==> src/rtl/cmd_decoder_pkg.sv <==
// Shared types and constants for the host command decoder.
//   - FSM state encoding and decoded opcode classes
//   - host opcodes, reply byte-count codes, flash opcodes, error codes
//   - streg_opcode(): maps a status-register selector to its flash opcode
package cmd_decoder_pkg;

   typedef enum logic [2:0] {
      ST_IDLE,
      ST_DECODE,
      ST_EXEC,
      ST_MEM_REQ,
      ST_MEM_WAIT,
      ST_TX_REQ,
      ST_TX_WAIT
   } state_e;

   typedef enum logic [2:0] {
      OPC_SET_REG,
      OPC_GET_REG,
      OPC_CLR_REGS,
      OPC_SEND_ID,
      OPC_ADDR_SET,
      OPC_MEM,
      OPC_ERR
   } opclass_e;

   // host opcodes
   localparam logic [3:0] OP_SET_REG   = 4'h2;
   localparam logic [3:0] OP_GET_REG   = 4'h3;
   localparam logic [3:0] OP_CLR_REGS  = 4'h4;
   localparam logic [3:0] OP_SEND_ID   = 4'h6;
   localparam logic [3:0] OP_MEM_ID    = 4'h7;
   localparam logic [3:0] OP_MEM_STREG = 4'h8;
   localparam logic [3:0] OP_MEM_WRITE = 4'hA;
   localparam logic [3:0] OP_ADDR_SET  = 4'hB;
   localparam logic [3:0] OP_MEM_READ  = 4'hC;
   localparam logic [3:0] OP_MEM_ERASE = 4'hD;

   // reply byte-count codes
   localparam logic [2:0] NO_BY      = 3'd0;
   localparam logic [2:0] ONE_BY     = 3'd1;
   localparam logic [2:0] STD_TWO_BY = 3'd2;
   localparam logic [2:0] SIX_BY     = 3'd6;
   localparam logic [2:0] LONG       = 3'd7;

   // flash opcodes
   localparam logic [7:0] FL_READ_ID  = 8'h9F;
   localparam logic [7:0] FL_STREG0   = 8'h05;
   localparam logic [7:0] FL_STREG1   = 8'h07;
   localparam logic [7:0] FL_STREG2   = 8'hAB;
   localparam logic [7:0] FL_STREG3   = 8'h35;
   localparam logic [7:0] FL_WRITE    = 8'h11;
   localparam logic [7:0] FL_READ     = 8'h0B;
   localparam logic [7:0] FL_ERASE    = 8'hC7;

   // error reply: {ERR_PREFIX, code, CMD, ADDR}
   localparam logic [3:0] ERR_PREFIX = 4'hF;
   localparam logic [3:0] ERR_OPCODE = 4'hE;
   localparam logic [3:0] ERR_PARITY = 4'hD;

   function automatic logic [7:0] streg_opcode(input logic [1:0] sel);
      logic [7:0] op;
      case (sel)
         2'd0:    op = FL_STREG0;
         2'd1:    op = FL_STREG1;
         2'd2:    op = FL_STREG2;
         default: op = FL_STREG3;
      endcase
      return op;
   endfunction

endpackage

==> src/rtl/cmd_decoder_gen_watchdog.sv <==
// Handshake watchdog for the command decoder.
// Down-counter loaded with TIMEOUT_CYC-1 on clr_i, decremented while en_i;
// expire_o flags the TIMEOUT_CYC-th enabled cycle after a clear.
//   clk_i, rst_n_i : clock, async active-low reset
//   clr_i          : reload (entry into a wait state)
//   en_i           : counting enabled (currently in a wait state)
//   expire_o       : terminal count reached while enabled
module cmd_watchdog #(
   parameter int TIMEOUT_CYC = 4096
) (
   input  logic clk_i,
   input  logic rst_n_i,
   input  logic clr_i,
   input  logic en_i,
   output logic expire_o
);

   localparam int CNT_W = (TIMEOUT_CYC > 2) ? $clog2(TIMEOUT_CYC) : 1;
   localparam logic [CNT_W-1:0] LOAD = CNT_W'(TIMEOUT_CYC - 1);

   logic [CNT_W-1:0] cnt_q, cnt_d;

   always_comb begin
      cnt_d = cnt_q;
      if (clr_i) begin
         cnt_d = LOAD;
      end else if (en_i && (cnt_q != '0)) begin
         cnt_d = cnt_q - CNT_W'(1);
      end
   end

   always_ff @(posedge clk_i or negedge rst_n_i) begin
      if (!rst_n_i) begin
         cnt_q <= LOAD;
      end else begin
         cnt_q <= cnt_d;
      end
   end

   assign expire_o = en_i && (cnt_q == '0);

endmodule

==> src/rtl/cmd_decoder_gen.sv <==
// Host command decoder between the SPI slave and the flash controller.
// Latches one {CMD, ADDR, VAL} frame, executes a register access, ID reply,
// flash address update or flash operation, and optionally returns a reply.
// Optional build macro: CMD_DEC_PARITY_EN (adds an even-parity LSB to rx_frame).
// Ports:
//   CLK, CMD_RST_N          clock, async active-low reset
//   rx_valid, rx_frame      host frame strobe and payload
//   rx_drop                 frame discarded because the decoder was busy
//   tx_trigger, tx_busy     reply handshake with the SPI slave
//   tx_data, tx_len         reply payload (right-aligned) and byte-count code
//   mem_cmd, mem_addr       flash opcode and address
//   mem_trig, mem_busy      flash request handshake
//   mem_rdata               flash result
//   err                     sticky error, cleared by the next accepted frame
//
// state       | meaning
// ------------+---------------------------------------------------------
// ST_IDLE     | waiting for a host frame
// ST_DECODE   | classify opcode, stage flash opcode and reply length
// ST_EXEC     | perform register/address action or build reply
// ST_MEM_REQ  | mem_trig high until the controller reports busy
// ST_MEM_WAIT | wait for the controller to finish, capture its data
// ST_TX_REQ   | raise tx_trigger once the SPI slave is free, hold to busy
// ST_TX_WAIT  | wait for the SPI slave to finish sending
module cmd_decoder_gen
   import cmd_decoder_pkg::*;
#(
   parameter int          CMD_W       = 4,
   parameter int          ADDR_W      = 4,
   parameter int          VAL_W       = 8,
   parameter int          NUM_REGS    = 4,
   parameter int          MEM_ADDR_W  = 24,
   parameter int          REPLY_W     = 48,
   parameter int          TIMEOUT_CYC = 4096,
   parameter logic [15:0] DEV_ID      = 16'h7975
) (
   input  logic                  CLK,
   input  logic                  CMD_RST_N,
   input  logic                  rx_valid,
`ifdef CMD_DEC_PARITY_EN
   input  logic [CMD_W+ADDR_W+VAL_W:0]   rx_frame,
`else
   input  logic [CMD_W+ADDR_W+VAL_W-1:0] rx_frame,
`endif
   output logic                  rx_drop,
   output logic                  tx_trigger,
   input  logic                  tx_busy,
   output logic [REPLY_W-1:0]    tx_data,
   output logic [2:0]            tx_len,
   output logic [7:0]            mem_cmd,
   output logic [MEM_ADDR_W-1:0] mem_addr,
   output logic                  mem_trig,
   input  logic                  mem_busy,
   input  logic [REPLY_W-1:0]    mem_rdata,
   output logic                  err
);

`ifdef CMD_DEC_PARITY_EN
   localparam int PAR_W = 1;
`else
   localparam int PAR_W = 0;
`endif
   localparam int FRAME_W = CMD_W + ADDR_W + VAL_W + PAR_W;
   localparam int LANES   = MEM_ADDR_W / VAL_W;

   state_e                state_q, state_d;
   opclass_e              opc_q, opc_d;
   logic [CMD_W-1:0]      cmd_q, cmd_d;
   logic [ADDR_W-1:0]     addr_q, addr_d;
   logic [VAL_W-1:0]      val_q, val_d;
   logic                  par_bad_q, par_bad_d;
   logic [3:0]            ecode_q, ecode_d;
   logic [REPLY_W-1:0]    tx_data_q, tx_data_d;
   logic [2:0]            tx_len_q, tx_len_d;
   logic [7:0]            mem_cmd_q, mem_cmd_d;
   logic [MEM_ADDR_W-1:0] mem_addr_q, mem_addr_d;
   logic [VAL_W-1:0]      regs_q [NUM_REGS];
   logic [VAL_W-1:0]      regs_d [NUM_REGS];
   logic                  err_q, err_d;
   logic                  tx_trig_q, tx_trig_d;

   logic [VAL_W-1:0]      reg_rd;
   logic                  frame_par_bad;
   logic                  wd_clr, wd_en, wd_expire;

`ifdef CMD_DEC_PARITY_EN
   // even parity over the full frame including the parity bit
   assign frame_par_bad = ^rx_frame;
`else
   assign frame_par_bad = 1'b0;
`endif

   always_comb begin
      reg_rd = '0;
      for (int i = 0; i < NUM_REGS; i++) begin
         if (addr_q == ADDR_W'(i)) reg_rd = regs_q[i];
      end
   end

   // Watchdog restarts on every entry into a handshake wait state,
   // including wait-to-wait transitions.
   always_comb begin
      wd_en  = state_q inside {ST_MEM_REQ, ST_MEM_WAIT, ST_TX_REQ, ST_TX_WAIT};
      wd_clr = (state_d != state_q) &&
               (state_d inside {ST_MEM_REQ, ST_MEM_WAIT, ST_TX_REQ, ST_TX_WAIT});
   end

   cmd_watchdog #(
      .TIMEOUT_CYC (TIMEOUT_CYC)
   ) u_watchdog (
      .clk_i    (CLK),
      .rst_n_i  (CMD_RST_N),
      .clr_i    (wd_clr),
      .en_i     (wd_en),
      .expire_o (wd_expire)
   );

   always_comb begin
      state_d    = state_q;
      opc_d      = opc_q;
      cmd_d      = cmd_q;
      addr_d     = addr_q;
      val_d      = val_q;
      par_bad_d  = par_bad_q;
      ecode_d    = ecode_q;
      tx_data_d  = tx_data_q;
      tx_len_d   = tx_len_q;
      mem_cmd_d  = mem_cmd_q;
      mem_addr_d = mem_addr_q;
      regs_d     = regs_q;
      err_d      = err_q;
      tx_trig_d  = tx_trig_q;

      case (state_q)
         ST_IDLE: begin
            if (rx_valid) begin
               cmd_d     = rx_frame[FRAME_W-1 -: CMD_W];
               addr_d    = rx_frame[FRAME_W-1-CMD_W -: ADDR_W];
               val_d     = rx_frame[PAR_W +: VAL_W];
               par_bad_d = frame_par_bad;
               err_d     = 1'b0;
               state_d   = ST_DECODE;
            end
         end

         ST_DECODE: begin
            opc_d   = OPC_ERR;
            ecode_d = ERR_OPCODE;
            case (cmd_q)
               CMD_W'(OP_SET_REG):
                  if (int'(addr_q) < NUM_REGS) opc_d = OPC_SET_REG;
               CMD_W'(OP_GET_REG):
                  if (int'(addr_q) < NUM_REGS) opc_d = OPC_GET_REG;
               CMD_W'(OP_CLR_REGS):  opc_d = OPC_CLR_REGS;
               CMD_W'(OP_SEND_ID):   opc_d = OPC_SEND_ID;
               CMD_W'(OP_ADDR_SET):
                  if (int'(addr_q) < LANES) opc_d = OPC_ADDR_SET;
               CMD_W'(OP_MEM_ID): begin
                  opc_d     = OPC_MEM;
                  mem_cmd_d = FL_READ_ID;
                  tx_len_d  = SIX_BY;
               end
               CMD_W'(OP_MEM_STREG): begin
                  if (int'(addr_q) < 4) begin
                     opc_d     = OPC_MEM;
                     mem_cmd_d = streg_opcode(addr_q[1:0]);
                     tx_len_d  = ONE_BY;
                  end
               end
               CMD_W'(OP_MEM_WRITE): begin
                  opc_d     = OPC_MEM;
                  mem_cmd_d = FL_WRITE;
                  tx_len_d  = NO_BY;
               end
               CMD_W'(OP_MEM_READ): begin
                  opc_d     = OPC_MEM;
                  mem_cmd_d = FL_READ;
                  tx_len_d  = LONG;
               end
               CMD_W'(OP_MEM_ERASE): begin
                  opc_d     = OPC_MEM;
                  mem_cmd_d = FL_ERASE;
                  tx_len_d  = NO_BY;
               end
               default: opc_d = OPC_ERR;
            endcase
            // a corrupted frame is never executed, whatever its opcode
            if (par_bad_q) begin
               opc_d   = OPC_ERR;
               ecode_d = ERR_PARITY;
            end
            state_d = ST_EXEC;
         end

         ST_EXEC: begin
            state_d = ST_IDLE;
            case (opc_q)
               OPC_SET_REG: begin
                  for (int i = 0; i < NUM_REGS; i++) begin
                     if (addr_q == ADDR_W'(i)) regs_d[i] = val_q;
                  end
               end
               OPC_GET_REG: begin
                  tx_data_d = REPLY_W'({cmd_q, addr_q, reg_rd});
                  tx_len_d  = STD_TWO_BY;
                  state_d   = ST_TX_REQ;
               end
               OPC_CLR_REGS: begin
                  for (int i = 0; i < NUM_REGS; i++) regs_d[i] = '0;
               end
               OPC_SEND_ID: begin
                  tx_data_d = REPLY_W'(DEV_ID);
                  tx_len_d  = STD_TWO_BY;
                  state_d   = ST_TX_REQ;
               end
               OPC_ADDR_SET: begin
                  for (int l = 0; l < LANES; l++) begin
                     if (addr_q == ADDR_W'(l)) mem_addr_d[l*VAL_W +: VAL_W] = val_q;
                  end
               end
               OPC_MEM: state_d = ST_MEM_REQ;
               default: begin
                  err_d     = 1'b1;
                  tx_data_d = REPLY_W'({ERR_PREFIX, ecode_q, cmd_q, addr_q});
                  tx_len_d  = STD_TWO_BY;
                  state_d   = ST_TX_REQ;
               end
            endcase
         end

         ST_MEM_REQ: begin
            if (wd_expire) begin
               err_d   = 1'b1;
               state_d = ST_IDLE;
            end else if (mem_busy) begin
               state_d = ST_MEM_WAIT;
            end
         end

         ST_MEM_WAIT: begin
            if (wd_expire) begin
               err_d   = 1'b1;
               state_d = ST_IDLE;
            end else if (!mem_busy) begin
               tx_data_d = mem_rdata;
               state_d   = (tx_len_q != NO_BY) ? ST_TX_REQ : ST_IDLE;
            end
         end

         ST_TX_REQ: begin
            if (wd_expire) begin
               err_d     = 1'b1;
               tx_trig_d = 1'b0;
               state_d   = ST_IDLE;
            end else if (!tx_trig_q) begin
               // only start a reply once the previous transfer has ended
               if (!tx_busy) tx_trig_d = 1'b1;
            end else if (tx_busy) begin
               tx_trig_d = 1'b0;
               state_d   = ST_TX_WAIT;
            end
         end

         ST_TX_WAIT: begin
            if (wd_expire) begin
               err_d   = 1'b1;
               state_d = ST_IDLE;
            end else if (!tx_busy) begin
               state_d = ST_IDLE;
            end
         end

         default: state_d = ST_IDLE;
      endcase
   end

   always_ff @(posedge CLK or negedge CMD_RST_N) begin
      if (!CMD_RST_N) begin
         state_q    <= ST_IDLE;
         opc_q      <= OPC_ERR;
         cmd_q      <= '0;
         addr_q     <= '0;
         val_q      <= '0;
         par_bad_q  <= 1'b0;
         ecode_q    <= ERR_OPCODE;
         tx_data_q  <= '0;
         tx_len_q   <= STD_TWO_BY;
         mem_cmd_q  <= '0;
         mem_addr_q <= '0;
         for (int i = 0; i < NUM_REGS; i++) regs_q[i] <= '0;
         err_q      <= 1'b0;
         tx_trig_q  <= 1'b0;
      end else begin
         state_q    <= state_d;
         opc_q      <= opc_d;
         cmd_q      <= cmd_d;
         addr_q     <= addr_d;
         val_q      <= val_d;
         par_bad_q  <= par_bad_d;
         ecode_q    <= ecode_d;
         tx_data_q  <= tx_data_d;
         tx_len_q   <= tx_len_d;
         mem_cmd_q  <= mem_cmd_d;
         mem_addr_q <= mem_addr_d;
         regs_q     <= regs_d;
         err_q      <= err_d;
         tx_trig_q  <= tx_trig_d;
      end
   end

   assign rx_drop    = rx_valid && (state_q != ST_IDLE);
   assign tx_trigger = tx_trig_q;
   assign tx_data    = tx_data_q;
   assign tx_len     = tx_len_q;
   assign mem_trig   = (state_q == ST_MEM_REQ);
   assign mem_cmd    = (state_q == ST_MEM_REQ || state_q == ST_MEM_WAIT) ? mem_cmd_q : 8'h00;
   assign mem_addr   = mem_addr_q;
   assign err        = err_q;

endmodule

==> config.mk <==
export PLATFORM = ihp-sg13g2
export DESIGN_NAME = cmd_decoder_gen
export DESIGN_NICKNAME = d
export VERILOG_FILES = /design/src/rtl/cmd_decoder_pkg.sv /design/src/rtl/cmd_decoder_gen_watchdog.sv /design/src/rtl/cmd_decoder_gen.sv
export SDC_FILE = /design/constraint.sdc
export NUM_CORES = 1
export LEC_CHECK = 0
export ABC_CLOCK_PERIOD_IN_PS = 1800
export BUFFER_PORTS_ARGS = -buffer_cell sg13g2_buf_4
export CAP_MARGIN = 20
export CORE_MARGIN = 24
export CORE_UTILIZATION = 40
export DETAILED_ROUTE_END_ITERATION = 8
export HOLD_SLACK_MARGIN = 0.08
export MAX_ROUTING_LAYER = Metal4
export PLACE_DENSITY = 0.68
export SYNTH_ARGS = -nofsm -noshare
export SYNTH_HDL_FRONTEND = slang
export SYNTH_SLANG_ARGS = --single-unit
==> constraint.sdc <==
create_clock -name CLK -period 1.8 [get_ports CLK]
set_clock_uncertainty 0.15 [all_clocks]
set_input_delay 0.27 -clock CLK [delete_from_list [all_inputs] [get_ports CLK]]
set_output_delay 0.27 -clock CLK [all_outputs]
set_load 0.005 [all_outputs]
==> reports/metrics.yaml <==
n_antenna_cell: 0
synth_sequential_area_ratio: 0.563
metal3_wirelength_um: 15600
antenna_found_initial: 0
grt_usage: 0.107
tightest_slew_ps: 331
power_w: 0.0151
cpMaxStageDelayCell: "sg13g2_dfrbpq_2"
final_hold_viol_count: 0
clock_tree_from_tritoncts: "done"
clk_path_buf_depth: 3
floorplan.core_area_um2: 32100
drv.max_cap_violation_count: 0
hold_path_depth: 4
power_report.internal_total_w: 0.0113
worst_ep_required_time_ps: 1380
crit_path_start_kind: "flop"
areaGrowthSynthToFinish_pct: 38.4
cellPowerDensity_nw_per_um2: 828
first_global_vias: 6372
reg2reg_depth: 9
cts_sinks: 151
mostFrequentLayoutCells: "sg13g2_buf_4 (161), sg13g2_dfrbpq_1 (150), sg13g2_mux2_1 (90)"
drtIter0Drc: 257
nWellTaps: 0
final_net_count: 1051
layoutNonFillerInstCount: 989
grt_overflow: 0
sw_frac_of_total: 0.247
nFillCells: 1604
cp_top_family: "buffers and inverters"
final_common_cell: "sg13g2_buf_4"
critical_path.reg2reg.startpoint: "opc_q[2]$_DFFE_PN1P_"
drive_gt1_frac: 0.234
dpl-instance-area_um2: 15500
vdd.ir_drop.worst_uv: 15700
yosys_most_used_dff: "sg13g2_dfrbpq_1"
place.detailed.instances: 864
p_comb_frac: 0.279
cts_root_buf: "sg13g2_buf_8"
final-seq-area_um2: 7400
relSlewSlack: 0.868
slew_viol_final: 0
max_stage_delay_ps: 220
post-route-period-util: 0.958
reported_net_switching_power_w: 0.00372
drt_pre_antenna_iters: 4
holdCritPathClass: "in2reg"
critPathMostFrequentCell: "sg13g2_buf_4"
post-dp-hpwl_um: 22400
critical_path_arrival_ps: 1300
io_buffer_count: 155
dpl_worst_slack_ps: 110
io_pins: 156
share_seq_of_total_power: 0.467
clk_transition_reported_paths_ps: 30
dr_wl_metal4_um: 527
floorplan.die_area_um2: 52600
detailroute.via_count: 5798
synth_top_cells_by_area: "sg13g2_dfrbpq_1 (56%), sg13g2_mux2_1 (12%), sg13g2_o21ai_1 (4.1%)"
route.final.wire_length_um: 30700
synth_area_um2: 13100
rr_endpoint: "tx_data[23]$_DFFE_PN0P_"
static-leakage-power_nw: 1050
fp.dieW_um: 229
outcome: "complete, but fails checks"
reg_to_reg_slack_setup_ps: 160
synth_largest_area_cell: "sg13g2_dfrbpq_1"
count_of_warnings_emitted_by_yosys: 1
path_class: "reg2out"
finalSetupViolCount: 0
fanout_violations: 1
rsz0062_at_grt: "no"
finalSetupTns_ps: 0
metal2Wirelength_um: 14500
nets_in_the_synthesized_netlist: 743
start_util: 0.409
multi_input_area_um2: 4920
cts-htree-levels: 5
worst-path-max-fanout: 8
syn_avg_cell_area_um2: 19.5
synth.lib_cells_used.distinct: 32
timing.critical_path.cells: "nor2b_1, buf_2, mux2_1, buf_4, and2_1, buf_4"
violations: "fanout limit"
final.min_clock_period_ps: 1720
yosysTopAreaCellShare: 0.563
global_route_wire_length_before_repair_um: 45800
avgViaCountPerCell: 5.86
die_height_um: 229
drt-wirelength-per-cell_um: 31.0
critical_path.endpoint_type: "primary output"
hold_path_startpoint: "mem_busy"
route.antenna.remaining_nets: 0
p_clk_frac: 0.254
synth.ff_latch_count: 151
number_of_buffers_inserted_during_clock_tree_synthesis: 49
post_synth_inst_count: 674
placementRows: 47
grt_max_degree: 17
critical_path.n_buffers_inverters: 3
gp_routability_congestion: 0.727
drc_errors: 0
hold-path-endpoint: "state_q[2]$_DFF_PN0_"
achievable-frequency_ghz: 0.580
final_design_area_no_fill_um2: 18200
clock_latency_ps: 370
timing.final.ws_setup_ps: 76.5
==> worst max-delay path by stage <==
stage | startpoint | to | slack [ps] | cells past startpoint
floorplan | u_watchdog.cnt_q[0]$_DFFE_PN1P_ | u_watchdog.cnt_q[11]$_DFFE_PN1P_ | 290 | 8
global placement | state_q[2]$_DFF_PN0_ | u_watchdog.cnt_q[5]$_DFFE_PN1P_ | 160 | 8
detailed placement | u_watchdog.cnt_q[6]$_DFFE_PN1P_ | u_watchdog.cnt_q[11]$_DFFE_PN1P_ | 110 | 8
CTS | state_q[2]$_DFF_PN0_ | mem_cmd[5] | 30 | 6
global route | state_q[2]$_DFF_PN0_ | mem_cmd[6] | 3 | 6
finish | state_q[2]$_DFF_PN0_ | mem_cmd[2] | 80 | 6
==> area by class of cell <==
type | count | area share
Sequential cell | 151 | 0.407
Inverter | 54 | 0.0162
Multi-Input combinational cell | 418 | 0.270
Clock inverter | 9 | 0.00269
Timing Repair Buffer | 308 | 0.222
Clock buffer | 49 | 0.0827
==> per-layer routing <==
layer   vias to the layer above  GRT usage  part of all wire
Metal5                        -          -                 0
Metal4                        0   0.000924             0.017
Metal3                       81      0.142              0.51
Metal2                     2653      0.169              0.47
Metal1                     3064          -                 -
==> logic make-up after synthesis <==
family	Yosys count	share of synthesized area
and+or+nand+nor	181	0.121
DFF	151	0.563
AOI/OAI and AO/OA	130	0.0949
buffers and inverters	105	0.0640
muxes	98	0.147
xor gates and xnor gates	9	0.00994
==> synth_stat cells (7+ instances only) <==
master,number
sg13g2_a21o_1,8
sg13g2_dfrbpq_1,151
sg13g2_buf_4,7
sg13g2_and2_1,13
sg13g2_mux4_1,8
sg13g2_mux2_1,90
sg13g2_a21oi_1,45
sg13g2_a22oi_1,16
sg13g2_buf_2,16
sg13g2_nand3_1,42
sg13g2_nand2_1,32
sg13g2_nor2_1,31
sg13g2_inv_1,54
sg13g2_o21ai_1,59
sg13g2_nor3_1,13
sg13g2_nor2b_1,17
sg13g2_buf_1,22
sg13g2_nand2b_1,10
==> tightest hold or removal path: stages <==
cell and delay, ps:
sg13g2_buf_4 70, sg13g2_a22oi_1 60, sg13g2_a21o_1 120, sg13g2_nand2_1 60
==> sequential cells by signal (all words and copies together) (netlist names) <==
name,count
u_watchdog.cnt_q,12
state_q,3
tx_data,48
mem_cmd_q,8
val_q,8
addr_q,4
mem_addr,24
err,1
tx_len,3
regs_q,32
opc_q,3
tx_trigger,1
cmd_q,4
==> through the flow <==
stage / hold slack [ps] / util
after floorplan: 125 / -
after CTS: 120 / 0.565
final: 143 / 0.566
after global placement: 140 / 0.483
after global routing: 140 / 0.566
after detailed placement: 138 / 0.483
==> power by group through the flow <==
stage	Sequential [W]	Clock (W)	Combinational, W
2_1_floorplan	0.00680	0	0.00254
3_5_place_dp	0.00706	0	0.00404
4_1_cts	0.00704	0.00382	0.00417
5_1_grt	0.00716	0.00400	0.00459
6_report	0.00704	0.00382	0.00420
3_3_place_gp	0.00705	0	0.00402
==> what timing repair did <==
action | 4_1_cts | 5_1_grt
setup buffers | 0 | 1
gates resized for setup | 2 | 5
endpoints found under the hold margin | 66 | 0
pin swaps | 0 | 1
hold buffers | 66 | 0
setup endpoints to repair | 8 | 18
(Power assumes the default switching activity.)
